`src/rtl/gate_seq_pkg.sv`:
```
// gate_seq_pkg: default vector widths and FSM state encoding shared by the gate vector sequencer
package gate_seq_pkg;
  localparam int N_IN_DEF = 22;
  localparam int N_OUT_DEF = 10;
  typedef enum logic [2:0] {
    ST_IDLE,
    ST_WAIT_VEC,
    ST_SETTLE,
    ST_CAPTURE,
    ST_REPORT,
    ST_FINISH
  } state_t;
endpackage

```
`src/rtl/gate_vector_sequencer_settle_timer.sv`:
```
// settle_timer: loadable down-counter (load/load_val, count enable); zero marks the cycle on which the count runs out
module settle_timer #(
  parameter int W = 8
) (
  input  logic         clk,
  input  logic         rst_n,
  input  logic         load,
  input  logic [W-1:0] load_val,
  input  logic         count,
  output logic         zero
);
  logic [W-1:0] cnt;
  always_ff @(posedge clk)
    if (!rst_n) cnt <= '0;
    else if (load) cnt <= load_val;
    else if (count && cnt != '0) cnt <= cnt - 1'b1;
  assign zero = cnt <= W'(1);
endmodule

```
`src/rtl/gate_vector_sequencer.sv`:
```
// gate_vector_sequencer: applies vectors (vec_*) to a gate model (dut_in/dut_out), waits SETTLE cycles, reports masked compare (res_*), counts vectors/errors
module gate_vector_sequencer
  import gate_seq_pkg::*;
#(
  parameter int N_IN   = N_IN_DEF,
  parameter int N_OUT  = N_OUT_DEF,
  parameter int SETTLE = 4,
  parameter int CNT_W  = 16
) (
  input  logic             clk,
  input  logic             rst_n,
  input  logic             start,
  input  logic             vec_valid,
  output logic             vec_ready,
  input  logic [N_IN-1:0]  vec_in,
  input  logic [N_OUT-1:0] exp_in,
  input  logic [N_OUT-1:0] exp_mask,
  input  logic             vec_last,
  output logic [N_IN-1:0]  dut_in,
  input  logic [N_OUT-1:0] dut_out,
  output logic             res_valid,
  input  logic             res_ready,
  output logic [N_OUT-1:0] res_data,
  output logic             res_mismatch,
  output logic             busy,
  output logic             done,
  output logic [CNT_W-1:0] vec_count,
  output logic [CNT_W-1:0] err_count
);
  state_t state_q, state_d;
  logic [N_OUT-1:0] exp_q, mask_q;
  logic last_q, xfer, capture, mis, t_zero;
  assign xfer = state_q == ST_WAIT_VEC && vec_valid;
  assign capture = state_q == ST_CAPTURE;
  assign mis = |((dut_out ^ exp_q) & mask_q);
  settle_timer #(.W(8)) u_timer (
    .clk     (clk),
    .rst_n   (rst_n),
    .load    (xfer),
    .load_val(8'(SETTLE)),
    .count   (state_q == ST_SETTLE),
    .zero    (t_zero)
  );
  always_comb begin
    state_d = state_q;
    case (state_q)
      ST_IDLE:     state_d = start ? ST_WAIT_VEC : ST_IDLE;
      ST_WAIT_VEC: state_d = vec_valid ? ST_SETTLE : ST_WAIT_VEC;
      ST_SETTLE:   state_d = t_zero ? ST_CAPTURE : ST_SETTLE;
      ST_CAPTURE:  state_d = ST_REPORT;
      ST_REPORT:   state_d = !res_ready ? ST_REPORT : last_q ? ST_FINISH : ST_WAIT_VEC;
      ST_FINISH:   state_d = ST_IDLE;
      default:     state_d = ST_IDLE;
    endcase
    vec_ready = state_q == ST_WAIT_VEC;
    res_valid = state_q == ST_REPORT;
    done = state_q == ST_FINISH;
    busy = state_q != ST_IDLE;
  end
  always_ff @(posedge clk)
    if (!rst_n) begin
      state_q <= ST_IDLE;
      dut_in <= '0;
      exp_q <= '0;
      mask_q <= '0;
      last_q <= 1'b0;
      res_data <= '0;
      res_mismatch <= 1'b0;
      vec_count <= '0;
      err_count <= '0;
    end else begin
      state_q <= state_d;
      if (state_q == ST_IDLE && start) begin
        vec_count <= '0;
        err_count <= '0;
      end
      if (xfer) begin
        dut_in <= vec_in;
        exp_q <= exp_in;
        mask_q <= exp_mask;
        last_q <= vec_last;
      end
      if (capture) begin
        res_data <= dut_out;
        res_mismatch <= mis;
        vec_count <= &vec_count ? vec_count : vec_count + 1'b1;
        err_count <= (mis && !(&err_count)) ? err_count + 1'b1 : err_count;
      end
    end
endmodule

```
`config.mk`:
```
export PLATFORM = asap7
export DESIGN_NAME = gate_vector_sequencer
export DESIGN_NICKNAME = d
export VERILOG_FILES = /design/src/rtl/gate_seq_pkg.sv /design/src/rtl/gate_vector_sequencer_settle_timer.sv /design/src/rtl/gate_vector_sequencer.sv
export SDC_FILE = /design/constraint.sdc
export NUM_CORES = 1
export LEC_CHECK = 0
export BUFFER_PORTS_ARGS = -buffer_cell BUFx2_ASAP7_75t_R
export CORE_MARGIN = 1.5
export CORE_UTILIZATION = 40
export CORNER = BC
export CTS_CLUSTER_DIAMETER = 40
export DETAILED_ROUTE_END_ITERATION = 6
export PLACE_DENSITY = 0.66
export SYNTH_ARGS = -nofsm -noshare
export SYNTH_HDL_FRONTEND = slang
export SYNTH_HIERARCHICAL = 1
export SYNTH_MINIMUM_KEEP_SIZE = 0
export SYNTH_SLANG_ARGS = --single-unit
```
`constraint.sdc`:
```
# times in ps, capacitances in fF
create_clock -name clk -period 300 [get_ports clk]
set_input_delay 60 -clock clk [delete_from_list [all_inputs] [get_ports clk]]
set_output_delay 60 -clock clk [all_outputs]
set_load 1 [all_outputs]
```
After elaboration in Yosys (flattened, before gate mapping)
Cells that the tools add are included.
{"block": "word_totals", "wordCells": 54, "input_bits": 58, "out_inout_bits": 69, "register_bits": 97}
{"block": "op_classes", "reduce_logical": 16, "n_bitwise": 3, "addsub": 3, "n_eq_ne": 7, "order_cmp": 1, "n_mux": 13}
{"op": "$mux W16", "count": 5}
{"op": "$add A16 B1 Y16 const B", "count": 2}
{"op": "$reduce_and A16 Y1", "count": 2}
{"op": "$pmux W3 S5", "count": 1}
{"op": "$mux W3", "count": 4}
{"op": "$and A10 B10 Y10", "count": 1}
{"op": "$reduce_or A10 Y1", "count": 1}
{"op": "$xor A10 B10 Y10", "count": 1}
{"op": "$le A8 B1 Y1 const B", "count": 1}
{"op": "$reduce_bool A8 Y1", "count": 1}
{"op": "$sub A8 B1 Y8 const B", "count": 1}
{"op": "$eq A3 B2 Y1 const B", "count": 2}
{"op": "$eq A3 B3 Y1 const B", "count": 2}
{"op": "$logic_and A1 B1 Y1", "count": 4}
{"op": "$reduce_and A2 Y1", "count": 2}
{"op": "$reduce_bool A2 Y1", "count": 2}
{"op": "$eq A3 B1 Y1 const B", "count": 1}
{"op": "$logic_not A3 Y1", "count": 1}
{"op": "$reduce_bool A3 Y1", "count": 1}
{"op": "$mux W1", "count": 2}
{"op": "$mux W2", "count": 1}
{"op": "$ne A2 B1 Y1 const B", "count": 1}
{"op": "$ne A2 B2 Y1 const B", "count": 1}
{"op": "$reduce_or A2 Y1", "count": 1}
{"op": "other kinds (2)", "count": 2}

Depth between registers and ports, before layout
Gate-level depths: netlist of the first run.
{"block": "logic_depth", "ltp_word": 6, "mapped_depth": 10}

Hierarchy
Netlist of the first run, hierarchy kept.
{"mod": "gate_vector_sequencer", "cells_each": 466, "area_each_um2": 60.142, "n_inst": 1, "seq_area_each_um2": 25.952}
{"mod": "settle_timer", "cells_each": 66, "area_each_um2": 8.019, "n_inst": 1, "seq_area_each_um2": 2.333}

Least setup slack after synthesis of the first run
OpenSTA, ideal clock, no wires.
{"block": "synth_timing", "path_type": "reg2reg", "start": "register state_q[0]", "end": "register u_timer.cnt[3]", "setup_slack_ps": 49.4, "t_arrival_ps": 235.3, "stages_incl_launch_ff": 11, "path_buffers": 3, "period_less_slack_ps": 250.6, "cell_sequence": "DFFHQNx1 > INVx1 > AND3x1 > BUFx2 > NAND2x1 > BUFx2 > INVx1 > INVx1 > BUFx4 > OA21x2 > AND4x2"}
{"block": "synth_between", "elab_chain_len": 3, "elab_cells_between_ends": 5, "cone_classes": "eq/ne: 2; reduce/logical: 3"}
{"element": "from (decl)", "line_no": "gate_vector_sequencer.sv:30", "source": "state_t state_q, state_d;"}
{"element": "from (signal assigned)", "line_no": "gate_vector_sequencer.sv:72", "source": "state_q <= state_d;"}
{"element": "$eq A3 B1 Y1", "line_no": "gate_vector_sequencer.sv:33", "source": "assign xfer = state_q == ST_WAIT_VEC && vec_valid;"}
{"element": "$logic_and A1 B1 Y1", "line_no": "gate_vector_sequencer.sv:33"}
{"element": "net xfer", "line_no": "gate_vector_sequencer.sv:32", "source": "logic last_q, xfer, capture, mis, t_zero;"}
{"element": "$reduce_or A2 Y1 (no source line)"}
{"element": "to (signal assigned)", "line_no": "gate_vector_sequencer_settle_timer.sv:15", "source": "else if (load) cnt <= load_val;"}
{"element": "to (signal assigned)", "line_no": "gate_vector_sequencer_settle_timer.sv:16", "source": "else if (count && cnt != '0) cnt <= cnt - 1'b1;"}
{"element": "to (decl)", "line_no": "gate_vector_sequencer_settle_timer.sv:12", "source": "logic [W-1:0] cnt;"}
The timed path passes the listed nets, and every way through them passes these cells.
A chain may end at the register's enable or synchronous reset.

Final worst setup path of the first run
{"block": "layout_timing", "start": "register state_q[0]", "end": "output vec_ready"}
{"block": "layout_between", "elab_chain_len": 1}
{"element": "$eq A3 B1 Y1", "line_no": "gate_vector_sequencer.sv:55", "source": "vec_ready = state_q == ST_WAIT_VEC;"}
{"element": "to (decl)", "line_no": "gate_vector_sequencer.sv:14", "source": "output logic vec_ready,"}
No other way between the ends.

==> summary.txt, run 1 <==
Clocking
  – Worst-skew pair later-pin latency: 51 ps
  – Root Buffer: BUFx4
  – Hold buffer count at CTS: 0
  – Setup bufs post-CTS: 0
  – H-tree levels: 3
  – CTS clock-pin slew for the worst setup and hold paths: approximately 25 ps
  – # resized after CTS: 0
  – Max Root-Sink Buffers: 2
  – Clk sinks: 97
  – TritonCTS Buffers: 9
  – CTS tree: done

Synth
  – Synth Cell Area: approximately 68 um^2
  – Ys flop type: DFFHQNx1
  – Synthesis warning total: 33
  – Largest area contributor in the netlist: DFFHQNx1
  – Syn Area/Cell: 0.128 um^2
  – Yosys top cell area share: approximately 41%
  – Synth top cells by count: 97 x DFFHQNx1, 90 x INVx1, 63 x OA211x2
  – Most common cell in the synthesized netlist: DFFHQNx1
  – Distinct cells, synth: 40
  – Ys async rst share: 0%
  – Top post-synthesis cells by area: DFFHQNx1 41%, OA211x2 11%, INVx1 5.8%
  – Yosys reg bits: 97
  – Register area share after synthesis: between 40% and 50%
  – Cell count after synthesis: 532

Detailed routing
  – DRC viols: 0
  – Drt total wl: 1.52 mm
  – Drt pass-1 iters: 2
  – Per-cell routed wire length: a little over 2 um
  – Post-DRT Antenna Nets: 0
  – Via count: 5185
  – Initial DRC Count: roughly 170
  – DR WL M4: 127 um
  – M2 Wirelength: 598 um
  – Via/cell ratio: 6.96
  – M3 WL post-DR: 698 um

Placement
  – HPWL after DPL: around 1.1 mm
  – Port Buffers: ~130
  – RD Place Congestion: 0.543
  – Place WS: between 30 and 40 ps

STA
  – Setup TNS: 0 ps
  – Fin. max-slew vios: 0
  – Worst Skew: 4.43 ps
  – Top achievable clock speed: 3740 MHz
  – RSZ-0062 raised after global routing: false
  – Setup violators final: 0
  – Post-layout minimum cycle time: 267 ps
  – Worst Setup Slack, final: 32.8 ps
  – Slew headroom: between 50% and 60%
  – Final hold vios: 0
  – Final period utilization: roughly nine tenths
  – Worst-Margin Slew: about 130 ps

Die
  – Initial Util: 41.3%
  – Boundary Pins: 127
  – Row cnt: 47
  – Die span in y: 16.1 um
  – Core ar.: between 150 and 200 um^2
  – Chip width: ~16 um
  – Die ar.: 258 um^2

Worst setup path
  – Critical path type: register to output port
  – Arrival @ worst endpoint: 207 ps
  – Worst-path maximum fanout: 26
  – Setup crit end kind: output port
  – Crit start category: register
  – Required @ worst endpoint: about 240 ps

Cells and area
  – Final core occ: 48.8%
  – ANT cells: 0
  – Final #Nets: 704
  – Layout fillers: ~870
  – Share of layout cells above drive strength 1: 41.2%
  – Synth-to-layout area growth: 18.3%

Power and ir drop
  – Flop pwr share: between 40% and 50%
  – Internal power: just over 800 uW
  – Psw: 310 uW
  – Pwr Density: 14000 nW/um^2
  – VDD IR-drop max: roughly 0.0039 V
  – Clock power share: about 32%
  – Combinational Power Share: roughly 20%
  – P_leak: 0.0516 uW
  – Switching share of total power: 27.5%

Job
  – Max_cap viols: 0

GRT
  – First-pass GRT wire length: 2.38 mm
  – Total gr overflow: 0
  – Largest net degree at the start of global routing: 63
  – Gr usage total: 7.03%
  – Vias in the first global route: 4860

Outcome
  – Status: finished clean

Worst hold path
  – Hold WC Path Type: primary input to register
[through the flow]
step	instances	hold WS [ps]	total power (uW)	instance area [um^2]
2_1_floorplan	538	37.2	743	68.4
3_3_place_gp	729	38.6	784	78.1
3_5_place_dp	729	39.9	786	78.1
4_1_cts	745	25.4	1130	80.6
5_1_grt	745	22.5	1160	80.6
6_report	745	26.7	1130	80.6
[state kept, by name, indices dropped and copies added, names as in the netlist]
signal / cells
vec_count: 16
exp_q: 10
dut_in: 22
u_timer/cnt: 8
state_q: 3
mask_q: 10
res_data: 10
res_mismatch: 1
last_q: 1
err_count: 16
[final cells by class]
class | instances | area, um^2 | area share [%]
Clock buffer | 12 | 1.82 | 2.26
Tie cell | 8 | 0.350 | 0.434
Clock inverter | 4 | 0.656 | 0.814
Multi-Input combinational cell | 305 | 32.9 | 40.8
Timing Repair Buffer | 135 | 9.97 | 12.4
Sequential cell | 97 | 28.3 | 35.1
Tap cell | 94 | 2.74 | 3.40
Inverter | 90 | 3.94 | 4.88
[path summary, 6_finish.rpt]
path / from / endpoint / slack, ps / depth (start not counted)
hold / removal: exp_in[7] / exp_q[7]$_SDFFE_PN0P_ / 27 / 2
hold reg to reg: vec_count[15]$_SDFFE_PN0P_ / vec_count[15]$_SDFFE_PN0P_ / 40 / 1
setup / recovery: state_q[0]$_SDFF_PN0_ / vec_ready / 33 / 4
setup reg to reg: err_count[0]$_SDFFE_PN0P_ / err_count[15]$_SDFFE_PN0P_ / 38 / 7
[cell usage in the layout, fill, tap and decap left out, drive strengths merged, types with 2 or more instances in the layout]
master  instances
AO32           12
AO221           2
OA211          63
AND2           12
XNOR2           9
AND4            8
NAND3           2
OAI21           5
NOR2            6
XOR2            9
TIELO           7
AOI21           4
NAND2          37
DFFHQN         97
INV            93
OA21            9
AND5            3
BUF           147
AO21           36
AND3           32
OAI22          17
OR4             7
OR2             6
OR3            19
[metal layers]
layer / GRT usage (%) / share of wire [%] / up-vias
M7: 0 / 0 / -
M6: 0 / 0 / 0
M1: - / - / 2052
M4: 2.73 / 8.4 / 100
M5: 3.24 / 6.2 / 0
M2: 15.2 / 39 / 2745
M3: 13.3 / 46 / 288
[power by group through the flow]
stage	logic, uW	registers [uW]	clock network, uW
finish	220	546	360
global placement	217	566	0
CTS	221	546	364
floorplan	181	562	0
detailed placement	220	566	0
global route	230	548	379
[cell families after synthesis]
logic type,after synthesis,synth area share [%]
AO/OA/AOI/OAI,153,25.7
other,2,0.128
buffers and inverters,128,10.2
flip-flops,97,41.5
AND/OR/NAND/NOR,134,18.1
XOR/XNOR,18,4.26
[critical path: stages (launching register included)]
cell	delay, ps
DFFHQNx1	50
INVx1	20
AND3x1	28
BUFx3	34
BUFx2	22
(Power assumes the default switching activity.)
==> inputs of run 2 (changes only) <==
==> constraint.sdc (replaced) <==
# times in ps, capacitances in fF
create_clock -name clk -period 300 [get_ports clk]
set_input_delay 0 -clock clk [delete_from_list [all_inputs] [get_ports clk]]
set_output_delay 0 -clock clk [all_outputs]
set_load 1 [all_outputs]
==> run 2 against run 1 <==
  * Final cell count grew 21%
  * Flip-flop and latch count is the same
  * Final area grew 14%
  * Global-route usage grew 0.56 points
  * Non-clock buffer count grew 160
  * Critical endpoint is now err_count[13]$_SDFFE_PN0P_
  * Critical path type is now register to register
==> summary.txt, run 2 (same netlist as run 1, synthesis figures left out) <==
Worst setup path
  – Crit start category: register
  – Arrival @ worst endpoint: 309 ps (+102 ps)
  – Worst-path cell chain: OR3x1, OR4x1, OR4x1, OA211x2, OA211x2, OA211x2
  – Required @ worst endpoint: 349 ps (+109 ps)
  – CP Buf/Inv Count: 0 (-3)
  – Worst R2R Setup Slack: 40 ps (+2 ps)
  – CP delay by family, top: compound AO/OA/AOI/OAI gates
  – Highest cell delay on the worst timing path: 60 ps (+9 ps)
  – Critical path type: register to register
  – Worst-path maximum fanout: 29 (+12%)
  – Most common cell on crit path: OA211x2
  – Setup crit end kind: register
  – Reg2reg path depth: 6 (-1)
  – Critical R2R Capture: err_count[13]$_SDFFE_PN0P_
  – Worst Setup SP: err_count[0]$_SDFFE_PN0P_
  – Critical Path Slowest Stage Cell: OA211x2
  – Worst r2r src: err_count[0]$_SDFFE_PN0P_

Detailed routing
  – Post-DRT Antenna Nets: 0 (unchanged)
  – Via/cell ratio: 6.46 (-7.2%)
  – DRC viols: 0 (unchanged)
  – Drt pass-1 iters: 4 (+2)
  – Via count: 5843 (+13%)
  – M2 Wirelength: 627 um (+4.8%)
  – Initial DRC Count: 156 (-10%)
  – DR WL M4: 104 um (-18%)
  – Drt total wl: 1.64 mm (+7.9%)
  – M3 WL post-DR: 823 um (+18%)
  – Per-cell routed wire length: 1.81 um (-11%)

Placement
  – HPWL after DPL: 1.11 mm (-1.7%)
  – RD Place Congestion: 0.541 (-0.42%)
  – Placed insts: 727 (-0.27%)
  – Port Buffers: 126 (unchanged)

STA
  – Post-layout minimum cycle time: 260 ps (-6.70 ps)
  – Worst Skew: 3.22 ps (-1.22 ps)
  – Setup TNS: 0 ps (unchanged)
  – Fin. max-slew vios: 0 (unchanged)
  – Setup violators final: 0 (unchanged)
  – Final hold vios: 0 (unchanged)
  – Top achievable clock speed: 3840 MHz (+2.6%)
  – Slew headroom: 55.2% (-3.8 points)
  – Worst-Margin Slew: 143 ps (+12.3 ps)
  – RSZ-0062 raised after global routing: false
  – Final period utilization: 86.8% (-2.2 points)

Clocking
  – Clk sinks: 97 (unchanged)
  – CTS clock-pin slew for the worst setup and hold paths: 21 ps (-3 ps)
  – Max Root-Sink Buffers: 2 (unchanged)
  – CTS tree: done
  – H-tree levels: 3 (unchanged)
  – Worst-skew pair later-pin latency: 50 ps (about the same)
  – TritonCTS Buffers: 9 (unchanged)
  – Root Buffer: BUFx4

Cells and area
  – Share of layout cells above drive strength 1: 52.8% (+12 points)
  – Final non-filler cell total: 905 (+21%)
  – Most common cell after layout, fill and taps aside: BUFx2
  – ANT cells: 0 (unchanged)
  – Final #Nets: 864 (+23%)
  – Max reg flops: 22 (unchanged)
  – Register area: 28.3 um^2 (unchanged)
  – Area of the multi-input gates: 32.9 um^2 (unchanged)
  – Largest Register: dut_in
  – Regs by FF count: dut_in: 22 flops, err_count: 16 flops, vec_count: 16 flops
  – Layout fillers: 870 (-0.46%)
  – Most frequent cells in the layout: 290 x BUFx2, 97 x DFFHQNx1, 90 x INVx1
  – Synth-to-layout area growth: 35.1%

Outcome
  – Status: finished clean

GRT
  – Gr usage total: 7.59% (+0.56 points)
  – Total gr overflow: 0 (unchanged)
  – First-pass GRT wire length: 2.61 mm (+9.6%)
  – Largest net degree at the start of global routing: 63 (unchanged)
  – Vias in the first global route: 5597 (+15%)

Power and ir drop
  – VDD IR-drop max: 0.00403 V (+4.0%)
  – Pwr Density: 12800 nW/um^2 (-8.2%)
  – P_leak: 0.0594 uW (+15%)

Die
  – Chip width: 16.1 um (unchanged)
  – Initial Util: 41.3% (unchanged)
  – Row cnt: 47 (unchanged)
  – Die span in y: 16.1 um (unchanged)
  – Core ar.: 165 um^2 (unchanged)
  – Boundary Pins: 127 (unchanged)
  – Die ar.: 258 um^2 (unchanged)

Worst hold path
  – Hold path start: rst_n
  – Min-Delay Path Depth: 2 (unchanged)
  – Hold WC Path Type: primary input to register
  – WHS Endpoint: state_q[1]$_SDFF_PN0_

Job
  – Max_cap viols: 0 (unchanged)
-- run 2: cell types whose count changed in the layout (fill, tap and decap cells not counted), sizes merged --
cell / before / now
INV: 93 / 91
BUF: 147 / 310
CKINVDC: 1 / 0
-- run 2: how the worst max path moves through the flow --
stage                                   to  slack [ps]  cells after the start
6_report        err_count[13]$_SDFFE_PN0P_          40                      6
5_1_grt          err_count[7]$_SDFFE_PN0P_          35                      6
4_1_cts         err_count[13]$_SDFFE_PN0P_          43                      6
3_5_place_dp     err_count[7]$_SDFFE_PN0P_          37                      6
3_3_place_gp    err_count[13]$_SDFFE_PN0P_          41                      6
2_1_floorplan  u_timer/cnt[3]$_SDFFE_PN0P_          49                     10
-- run 2: layout make-up --
type	instances	share of cell area, %
multi-input combinational	305	35.7
sequential	97	30.7
timing repair buffer	295	23.5
inverter	90	4.28
tap	94	2.98
clock buffer	15	2.36
tie	8	0.380
clock inverter	1	0.127
-- run 2: metrics by stage --
step	hold slack [ps]	cell area [um^2]	setup WS (ps)	util (%)	power (uW)
4_1_cts	-30.3	91.2	42.5	55.2	1180
2_1_floorplan	11.1	68.4	49.4	-	743
3_3_place_gp	22.4	78.0	40.8	47.2	783
3_5_place_dp	22.5	78.0	36.9	47.2	785
6_report	2.82	92.1	39.6	55.8	1180
5_1_grt	0.583	92.1	34.6	55.8	1210
-- run 2: layer usage --
layer	global-route usage [%]	part of all wire [%]
M2	16.2	38
M5	3.02	5.1
M7	0	0
M6	0	0
M4	1.88	6.3
M3	15.7	50
-- run 2: power by group --
part           switching (uW)  internal (uW)
Sequential               21.1            525
Clock                     175            188
Combinational             117            155
Total                     312            868
-- run 2: timing repair --
item,CTS,global route
setup buffers,0,0
hold buffers,150,12
hold endpoints to repair,63,12
gates resized for setup,0,0
==> inputs of run 3 (changes only) <==
--- a/config.mk
+++ b/config.mk
@@ -5,13 +5,13 @@
 export SDC_FILE = /design/constraint.sdc
 export NUM_CORES = 1
 export LEC_CHECK = 0
-export BUFFER_PORTS_ARGS = -buffer_cell BUFx2_ASAP7_75t_R
 export CORE_MARGIN = 1.5
 export CORE_UTILIZATION = 40
 export CORNER = BC
 export CTS_CLUSTER_DIAMETER = 40
 export DETAILED_ROUTE_END_ITERATION = 6
-export PLACE_DENSITY = 0.66
+export DONT_BUFFER_PORTS = 1
+export PLACE_DENSITY = 0.58
 export SYNTH_ARGS = -nofsm -noshare
 export SYNTH_HDL_FRONTEND = slang
 export SYNTH_HIERARCHICAL = 1
==> run 3 against run 2 <==
  * Utilization shrank 3.2 points
  * Largest power group unchanged
  * Global-route usage decreased by 0.49 points
  * Sequential share of layout area is 1.8 points higher
  * Count of clock-buffer cells in the layout is 1 higher
==> summary.txt, run 3 (same netlist as run 1, synthesis figures left out) <==
Outcome
  – Status: finished clean

STA
  – Final hold vios: 0 (unchanged)
  – Setup violators final: 0 (unchanged)
  – Fin. max-slew vios: 0 (unchanged)
  – Hold slack final: 3.79 ps (+0.965 ps)
  – Final period utilization: 88.2% (+1.4 points)
  – Post-layout minimum cycle time: 265 ps (+4.23 ps)
  – Worst-Margin Slew: 235 ps (+91.6 ps)
  – Setup TNS: 0 ps (unchanged)
  – Top achievable clock speed: 3780 MHz (-1.6%)
  – RSZ-0062 raised after global routing: false
  – Worst Skew: 3.84 ps (+0.625 ps)
  – Slew headroom: 26.6% (-29 points)

Placement
  – Port Buffers: 0 (-100%)
  – RD Place Congestion: 0.562 (+3.9%)
  – HPWL after DPL: 1.05 mm (-5.3%)

Clocking
  – Worst-skew pair later-pin latency: 50 ps (about the same)
  – CTS tree: done
  – Max Root-Sink Buffers: 2 (unchanged)
  – CTS clock-pin slew for the worst setup and hold paths: 21 ps (about the same)
  – Root Buffer: BUFx4
  – TritonCTS Buffers: 9 (unchanged)
  – Clk sinks: 97 (unchanged)
  – # resized after CTS: 0 (unchanged)
  – H-tree levels: 3 (unchanged)

Cells and area
  – Final #Nets: 797 (-7.8%)
  – Share of layout cells above drive strength 1: 48.4% (-4.4 points)
  – Regs by FF count: dut_in: 22 flops, err_count: 16 flops, vec_count: 16 flops
  – Most frequent cells in the layout: 226 x BUFx2, 97 x DFFHQNx1, 90 x INVx1
  – Max reg flops: 22 (unchanged)
  – ANT cells: 0 (unchanged)
  – Most common cell after layout, fill and taps aside: BUFx2
  – Largest Register: dut_in
  – Synth-to-layout area growth: 27.4%

Detailed routing
  – Via/cell ratio: 6.84 (+5.9%)
  – Drt pass-1 iters: 5 (+1)
  – Post-DRT Antenna Nets: 0 (unchanged)
  – Per-cell routed wire length: 2.05 um (+13%)
  – Via count: 5730 (-1.9%)
  – Initial DRC Count: 154 (-1.3%)
  – DRC viols: 0 (unchanged)
  – Drt total wl: 1.72 mm (+4.9%)

Power and ir drop
  – Pwr Density: 13100 nW/um^2 (+2.4%)
  – Combinational Power Share: 22.9% (about the same)
  – Switching share of total power: 26.4% (-0.087 points)
  – Internal power: 840 uW (-3.3%)
  – Psw: 301 uW (-3.7%)
  – Flop pwr share: 47.9% (+1.6 points)
  – VDD IR-drop max: 0.00374 V (-7.4%)
  – P_leak: 0.0546 uW (-8.0%)
  – Clock power share: 29.1% (-1.6 points)

Worst setup path
  – Worst R2R Setup Slack: 35 ps (-4 ps)
  – Setup crit end kind: register
  – CP delay by family, top: compound AO/OA/AOI/OAI gates
  – Required @ worst endpoint: 347 ps (-2 ps)
  – Highest cell delay on the worst timing path: 59 ps (about the same)
  – Worst-path cell chain: OR3x1, OR4x1, OR4x1, OA211x2, OA211x2, OA211x2
  – Most common cell on crit path: OA211x2
  – CP Buf/Inv Count: 0 (unchanged)
  – Critical Path Slowest Stage Cell: OA211x2
  – Crit start category: register
  – Worst-path maximum fanout: 29 (unchanged)
  – Arrival @ worst endpoint: 312 ps (+3 ps)
  – Critical path type: register to register

Die
  – Initial Util: 41.3% (unchanged)
  – Chip width: 16.1 um (unchanged)
  – Boundary Pins: 127 (unchanged)
  – Die span in y: 16.1 um (unchanged)
  – Core ar.: 165 um^2 (unchanged)
  – Row cnt: 47 (unchanged)
  – Die ar.: 258 um^2 (unchanged)

GRT
  – Total gr overflow: 0 (unchanged)
  – Largest net degree at the start of global routing: 101 (+60%)
  – Vias in the first global route: 4873 (-13%)
  – First-pass GRT wire length: 2.40 mm (-8.2%)
  – Gr usage total: 7.10% (-0.49 points)

Job
  – Max_cap viols: 0 (unchanged)

Worst hold path
  – Hold WC Path Type: primary input to register
-- run 3: cell count changes in the layout (fill, tap and decap cells not counted), sizes merged --
cell and delta:
BUF -66, INV -1
-- run 3: final cells by class --
| class | count | area (um^2) |
|---|---|---|
| clock buffer | 16 | 2.04 |
| tie | 8 | 0.350 |
| tap | 94 | 2.74 |
| sequential | 97 | 28.3 |
| inverter | 90 | 3.94 |
| fill | 780 | 78.3 |
| multi-input combinational | 305 | 32.8 |
| timing repair buffer | 228 | 16.7 |
-- run 3: stage by stage --
| step | instance area [um^2] | worst slack (ps) | std cells | util (%) | power [uW] |
|---|---|---|---|---|---|
| CTS | 79.6 | 38.1 | 739 | 48.2 | 1110 |
| global placement | 68.6 | 39.3 | 599 | 41.5 | 742 |
| floorplan | 68.4 | 49.4 | 538 | - | 743 |
| detailed placement | 68.6 | 36.2 | 599 | 41.5 | 744 |
| global route | 86.9 | 30.5 | 838 | 52.6 | 1170 |
| finish | 86.9 | 35.3 | 838 | 52.6 | 1140 |
-- run 3: power by group through the flow --
stage / logic [uW] / registers, uW / clock network, uW
6_report: 262 / 547 / 332
5_1_grt: 272 / 548 / 349
4_1_cts: 229 / 546 / 335
3_5_place_dp: 178 / 566 / 0
3_3_place_gp: 176 / 566 / 0
2_1_floorplan: 181 / 562 / 0
-- run 3: metal layers --
layer	routed length [um]	global-route usage (%)	vias to the layer above
M7	0	0	-
M6	0	0	0
M5	63	2.54	0
M4	218	4.05	73
M3	819	13.0	411
M2	619	15.3	3007
M1	-	-	2239
-- run 3: final timing paths --
| path | from | to | cells past startpoint |
|---|---|---|---|
| hold / removal | res_ready | state_q[2]$_SDFF_PN0_ | 6 |
| setup / recovery | err_count[1]$_SDFFE_PN0P_ | err_count[13]$_SDFFE_PN0P_ | 6 |
| hold reg to reg | vec_count[15]$_SDFFE_PN0P_ | vec_count[15]$_SDFFE_PN0P_ | 1 |
| setup reg to reg | err_count[1]$_SDFFE_PN0P_ | err_count[13]$_SDFFE_PN0P_ | 6 |
-- run 3: worst min-delay path, stage by stage --
cell     delay, ps
BUFx2           10
BUFx2           13
BUFx2           13
NAND2x1          5
AO21x1          13
AND2x2          13
-- run 3: timing repair --
item                       in CTS  in global routing
hold endpoints to repair       97                 50
setup endpoints to repair       0                  0
setup buffers                   0                  0
hold buffers                  124                 99
